--- src/rtl/f32mul_rr_sched.sv ---
// Purpose: round-robin share of one f32 multiplier among NUM_REQ valid/ready requesters.
// Latency: exactly LAT cycles from operand accept to rsp_valid (issue stage + LAT-2 product regs).
// Backpressure: one op outstanding per requester; a held result blocks only its own requester.
module f32mul_rr_sched #(
    parameter int NUM_REQ = 4,
    parameter int LAT     = 2
) (
    input  logic                    clk,
    input  logic                    rst,
    input  logic [NUM_REQ-1:0]      req_valid,
    output logic [NUM_REQ-1:0]      req_ready,
    input  logic [32*NUM_REQ-1:0]   req_x,
    input  logic [32*NUM_REQ-1:0]   req_y,
    output logic [NUM_REQ-1:0]      rsp_valid,
    input  logic [NUM_REQ-1:0]      rsp_ready,
    output logic [32*NUM_REQ-1:0]   rsp_data,
    output logic                    busy,
    output logic [31:0]             op_count
);

    localparam int PW = $clog2(NUM_REQ);

    // Single-precision multiply: round to nearest even, subnormals flushed to
    // zero on both sides (rounding happens first), canonical positive NaN.
    function automatic logic [31:0] f32_mul(input logic [31:0] a, input logic [31:0] b);
        logic              s, za, zb, ia, ib, na, nb, g, st, up;
        logic [7:0]        ea, eb;
        logic [23:0]       ma, mb, mant;
        logic [47:0]       p;
        logic [24:0]       mr;
        logic signed [9:0] e;
        logic [31:0]       r;
        s  = a[31] ^ b[31];
        ea = a[30:23];
        eb = b[30:23];
        za = (ea == 8'h00);
        zb = (eb == 8'h00);
        ia = (ea == 8'hFF) && (a[22:0] == 23'd0);
        ib = (eb == 8'hFF) && (b[22:0] == 23'd0);
        na = (ea == 8'hFF) && (a[22:0] != 23'd0);
        nb = (eb == 8'hFF) && (b[22:0] != 23'd0);
        ma = {1'b1, a[22:0]};
        mb = {1'b1, b[22:0]};
        p  = ma * mb;
        if (p[47]) begin
            mant = p[47:24];
            g    = p[23];
            st   = |p[22:0];
            e    = $signed({2'b00, ea}) + $signed({2'b00, eb}) - 10'sd126;
        end else begin
            mant = p[46:23];
            g    = p[22];
            st   = |p[21:0];
            e    = $signed({2'b00, ea}) + $signed({2'b00, eb}) - 10'sd127;
        end
        up = g & (st | mant[0]);
        mr = {1'b0, mant} + {24'd0, up};
        // carry out of rounding leaves fraction bits all zero, only the exponent moves
        if (mr[24]) begin
            e = e + 10'sd1;
        end
        if (na || nb || (ia && zb) || (za && ib)) begin
            r = 32'h7FC0_0000;
        end else if (ia || ib) begin
            r = {s, 8'hFF, 23'd0};
        end else if (za || zb) begin
            r = {s, 31'd0};
        end else if (e >= 10'sd255) begin
            r = {s, 8'hFF, 23'd0};
        end else if (e <= 10'sd0) begin
            r = {s, 31'd0};
        end else begin
            r = {s, e[7:0], mr[22:0]};
        end
        return r;
    endfunction

    logic [NUM_REQ-1:0] pend_q, pend_d, rsp_vld_q, rsp_vld_d, elig, gnt_oh, hs;
    logic [PW-1:0]      ptr_q, ptr_d, gnt_idx, iss_tag_q, ex_tag;
    logic [PW:0]        sum;
    logic               gnt_any, accept, iss_vld_q, ex_vld;
    logic [31:0]        iss_x_q, iss_y_q, core_p, ex_dat, op_count_q, op_count_d;
    logic [31:0]        rbuf_q [NUM_REQ];

    assign elig       = req_valid & ~pend_q;
    assign accept     = gnt_any & ~rst;
    assign req_ready  = rst ? '0 : gnt_oh;
    assign hs         = rsp_vld_q & rsp_ready;
    assign op_count_d = op_count_q + {31'd0, accept};
    assign core_p     = f32_mul(iss_x_q, iss_y_q);

    // Grant: first eligible requester at or above ptr, wrapping modulo NUM_REQ.
    always_comb begin
        gnt_oh  = '0;
        gnt_idx = '0;
        gnt_any = 1'b0;
        sum     = '0;
        for (int k = 0; k < NUM_REQ; k++) begin
            sum = {1'b0, ptr_q} + (PW+1)'(k);
            if (sum >= (PW+1)'(NUM_REQ)) begin
                sum = sum - (PW+1)'(NUM_REQ);
            end
            if (!gnt_any && elig[sum[PW-1:0]]) begin
                gnt_any = 1'b1;
                gnt_idx = sum[PW-1:0];
            end
        end
        if (gnt_any) begin
            gnt_oh[gnt_idx] = 1'b1;
        end
    end

    // Next state of pending flags, held-result flags and the rotation pointer.
    always_comb begin
        pend_d    = pend_q & ~hs;
        rsp_vld_d = rsp_vld_q & ~hs;
        ptr_d     = ptr_q;
        if (accept) begin
            pend_d[gnt_idx] = 1'b1;
            ptr_d = (gnt_idx == PW'(NUM_REQ - 1)) ? '0 : gnt_idx + 1'b1;
        end
        if (ex_vld) begin
            rsp_vld_d[ex_tag] = 1'b1;
        end
    end

    // Product pipe between the core and the result buffers; absent when LAT is 2.
    if (LAT == 2) begin : g_nopipe
        assign ex_vld = iss_vld_q;
        assign ex_dat = core_p;
        assign ex_tag = iss_tag_q;
    end else begin : g_pipe
        logic [LAT-3:0] pv_q;
        logic [31:0]    pd_q [LAT-2];
        logic [PW-1:0]  pt_q [LAT-2];
        // Valid bits shift every cycle; no stall is ever needed.
        always_ff @(posedge clk) begin
            if (rst) begin
                pv_q <= '0;
            end else begin
                pv_q[0] <= iss_vld_q;
                pd_q[0] <= core_p;
                pt_q[0] <= iss_tag_q;
                for (int k = 1; k < LAT - 2; k++) begin
                    pv_q[k] <= pv_q[k-1];
                    pd_q[k] <= pd_q[k-1];
                    pt_q[k] <= pt_q[k-1];
                end
            end
        end
        assign ex_vld = pv_q[LAT-3];
        assign ex_dat = pd_q[LAT-3];
        assign ex_tag = pt_q[LAT-3];
    end

    // Scheduler state, issue stage and per-requester result buffers.
    always_ff @(posedge clk) begin
        if (rst) begin
            pend_q     <= '0;
            rsp_vld_q  <= '0;
            ptr_q      <= '0;
            op_count_q <= '0;
            iss_vld_q  <= 1'b0;
            iss_x_q    <= '0;
            iss_y_q    <= '0;
            iss_tag_q  <= '0;
            for (int i = 0; i < NUM_REQ; i++) begin
                rbuf_q[i] <= '0;
            end
        end else begin
            pend_q     <= pend_d;
            rsp_vld_q  <= rsp_vld_d;
            ptr_q      <= ptr_d;
            op_count_q <= op_count_d;
            iss_vld_q  <= accept;
            if (accept) begin
                iss_x_q   <= req_x[32*gnt_idx +: 32];
                iss_y_q   <= req_y[32*gnt_idx +: 32];
                iss_tag_q <= gnt_idx;
            end
            if (ex_vld) begin
                rbuf_q[ex_tag] <= ex_dat;
            end
        end
    end

    for (genvar i = 0; i < NUM_REQ; i++) begin : g_out
        assign rsp_data[32*i +: 32] = rbuf_q[i];
    end

    assign rsp_valid = rsp_vld_q;
    assign busy      = |pend_q;
    assign op_count  = op_count_q;

endmodule
--- config.mk ---
export PLATFORM = ihp-sg13g2
export DESIGN_NAME = f32mul_rr_sched
export DESIGN_NICKNAME = d
export VERILOG_FILES = /design/src/rtl/f32mul_rr_sched.sv
export SDC_FILE = /design/constraint.sdc
export NUM_CORES = 2
export LEC_CHECK = 0
export BUFFER_PORTS_ARGS = -buffer_cell sg13g2_buf_2
export CAP_MARGIN = 20
export CORE_MARGIN = 25
export CORE_UTILIZATION = 60
export DETAILED_ROUTE_END_ITERATION = 10
export PLACE_DENSITY = 0.91
export SYNTH_ARGS = -nofsm -noshare
export SYNTH_HDL_FRONTEND = slang
export SYNTH_SLANG_ARGS = --single-unit
--- constraint.sdc ---
create_clock -name clk -period 6.7 [get_ports clk]
set_clock_uncertainty 0.2 [all_clocks]
set_input_delay 0.335 -clock clk [delete_from_list [all_inputs] [get_ports clk]]
set_output_delay 0.335 -clock clk [all_outputs]
set_load 0.02 [all_outputs]
==> reports/summary.txt <==
drt drc: 0
DR vias: 59800
Placer Congestion: 0.597
post-synthesis sequential area ratio: 13.6%
first-pass GRT wire length: 357000 um
endpoints failing hold: 0
YS warnings: 1
prevailing post-synth register cell: dfrbpq_1
combinational family with the most area after synthesis: simple AND/OR/NAND/NOR gates
gr usage total: 16.2%
unrepaired setup endpoints after global routing: true
Mapped Cells: 7196
WL final: 258000 um
CP arrival: 6.96 ns
Hold WC Path Type: reg -> reg
Initial Util: 60.5%
Clock Latency Late Sink: 0.29 ns
XOR/XNOR Fraction of Synth Area: 17.5%
Final Net Count: 8499
proportion of layout cells with a drive suffix above 1: 11.6%
die area: 182000 sq um
Top Ports: 435
number of max-cap violations: 0
first-pass detailed-route iteration total: 5
largest net degree at the start of global routing: 9
mux share of post-synthesis cell area: 4.57%
pins over their fanout limit: 0
synth top area cells: dfrbpq_1 14%, xnor2_1 12%, nand2_1 9.1%
GR Overflow Total: 0
crit path capture type: flip-flop
crit path time final: 7.02 ns
WL per Instance: 31.4 um
Final WS setup: -0.320 ns
CTS tree: done
CP max stage delay: 0.34 ns
Port Buffers: 434
final slew viol count: 0
status: finished with violations
H-tree levels: 3
Final TNS setup: -24.60 ns
FP Rows: 99
Critical path buffers and inverters: 8
failing checks: negative setup slack
DPL Wire Length: 195000 um
Mapped Avg Cell Area: 11.8 sq um
core area: 141000 sq um
family with the most delay on the worst path: compound AO/OA/AOI/OAI gates
CTS buffer count: 39
post-route ant nets: 0
DR iter-0 viols: 6844
vias per inst: 7.27
Max Buffers Root-to-Sink: 3
vias in the first global route: 50600
register clock-pin slew on the reported worst setup and hold paths: 0.03 ns
die width: 427 um
Final setup violation count: 124
initial antenna violation count: 0
Synth Cell Area: 85200 sq um
tap cell count: 0
CP required: 6.64 ns
post-synthesis simple-gate area fraction: 31.6%
fmax: 0.142 GHz
Max-slew headroom: 73.5%
CTS Root Buffer Type: buf_16
FF+latch count, synth: 237
# clock sinks: 237
Crit-path slowest cell: dfrbpq_1
WS Path Type: reg -> reg
die height: 427 um
Netlist cell types: 42
complex-gate fraction of the synthesized area: 20.0%
Final period util: 105%
Critical Path Fanout Max: 8
post-synth top area share: 13.6%
CP Launch Type: flip-flop
Antenna Cells: 0
worst-margin pin slew: 0.664 ns
Area growth syn-to-layout: 9.66%
Synth area leader: dfrbpq_1
## state kept, by name, summed over array words and instances, names as in the netlist
register / count
rbuf_q: 128
iss_x_q: 32
iss_y_q: 32
op_count: 32
pend_q: 4
rsp_valid: 4
ex_tag: 2
ptr_q: 2
ex_vld: 1
## path summary, 6_finish.rpt
path	from	to	slack, ns	depth (start not counted)
worst max-delay path	iss_y_q[8]	rbuf_q[0][8]	-0.32	38
worst min-delay path	rbuf_q[1][10]	rbuf_q[1][10]	0.08	2
worst max register to register	iss_y_q[8]	rbuf_q[0][8]	-0.32	38
worst min register to register	rbuf_q[1][10]	rbuf_q[1][10]	0.08	2
## what timing repair did
action	in CTS	in global routing
setup endpoints to repair	124	124
setup buffers	60	339
hold buffers	0	1
hold endpoints to repair	0	1
pin swaps	43	305
gates resized for setup	16	223
## layout by cell type (no fill, tap or decap), types with 57 or more instances in the layout
master,netlist,layout
a21o_1,188,179
a21oi_1,484,460
a221oi_1,123,123
a22oi_1,209,209
and2_1,179,174
and3_1,59,59
buf_1,469,885
buf_2,140,651
dfrbpq_1,237,206
inv_1,171,172
mux2_1,80,80
mux4_1,64,64
nand2_1,1063,1049
nand2b_1,183,180
nand3_1,204,204
nand4_1,213,213
nor2_1,508,499
nor2b_1,108,103
nor3_1,122,114
nor4_1,77,67
o21ai_1,645,645
or2_1,134,134
or4_1,57,57
tiehi,1,237
xnor2_1,730,730
xor2_1,297,297
## cell families after synthesis
group           count (synthesis)
compound gates               1671
simple gates                 3079
buf+inv                      1037
mux                           144
xor+xnor                     1027
other cells                     1
flops                         237
## layer usage
metal	wire [um]	track usage [%]
Metal3	101000	23.7
Metal4	46200	3.63
Metal5	2110	0.226
Metal2	109000	39.0
## layout make-up
class                   count  area, sq um
inverters                 174          960
repair buffers           1623        14100
clock buffers              41         1860
fillers                  6610        47400
multi-input cells        5921        63100
flip-flops and latches    237        11700
tie cells                 237         1720
clock inverters             2         12.7
## worst min-delay path, cell delays in order (launching register included)
cell and delay [ns]:
dfrbpq_1 0.17, nand2_1 0.04, o21ai_1 0.04
## per-stage QoR
step                cell area, sq um  cells  util (%)  hold WS (ns)  setup slack (ns)
floorplan                      86900   7432         -        0.0811              1.21
global placement               87400   7791      62.0        0.0717            -0.265
detailed placement             87400   7794      62.0        0.0773            -0.580
CTS                            89900   7897      63.8        0.0217           0.00871
global route                   93400   8235      66.4        0.0158            -0.526
finish                         93400   8235      66.4        0.0841            -0.320
## cells in the mapped netlist (2+ instances only)
library cell     n
nand2_1       1063
xnor2_1        730
o21ai_1        645
nor2_1         508
a21oi_1        484
buf_1          469
xor2_1         297
dfrbpq_1       237
nand4_1        213
a22oi_1        209
nand3_1        204
a21o_1         188
nand2b_1       183
and2_1         179
inv_1          171
buf_8          143
buf_2          140
or2_1          134
a221oi_1       123
nor3_1         122
nor2b_1        108
buf_4          102
mux2_1          80
nor4_1          77
mux4_1          64
and3_1          59
or4_1           57
nand3b_1        55
or3_1           52
and4_1          35
a21oi_2         22
buf_16           9
nor4_2           9
nand2_2          6
nor2_2           5
nor3_2           4
nor2b_2          3
and3_2           2
inv_4            2
Power is not shown: default switching activity piles up to over one toggle a cycle in this logic, so the estimate is an artifact.
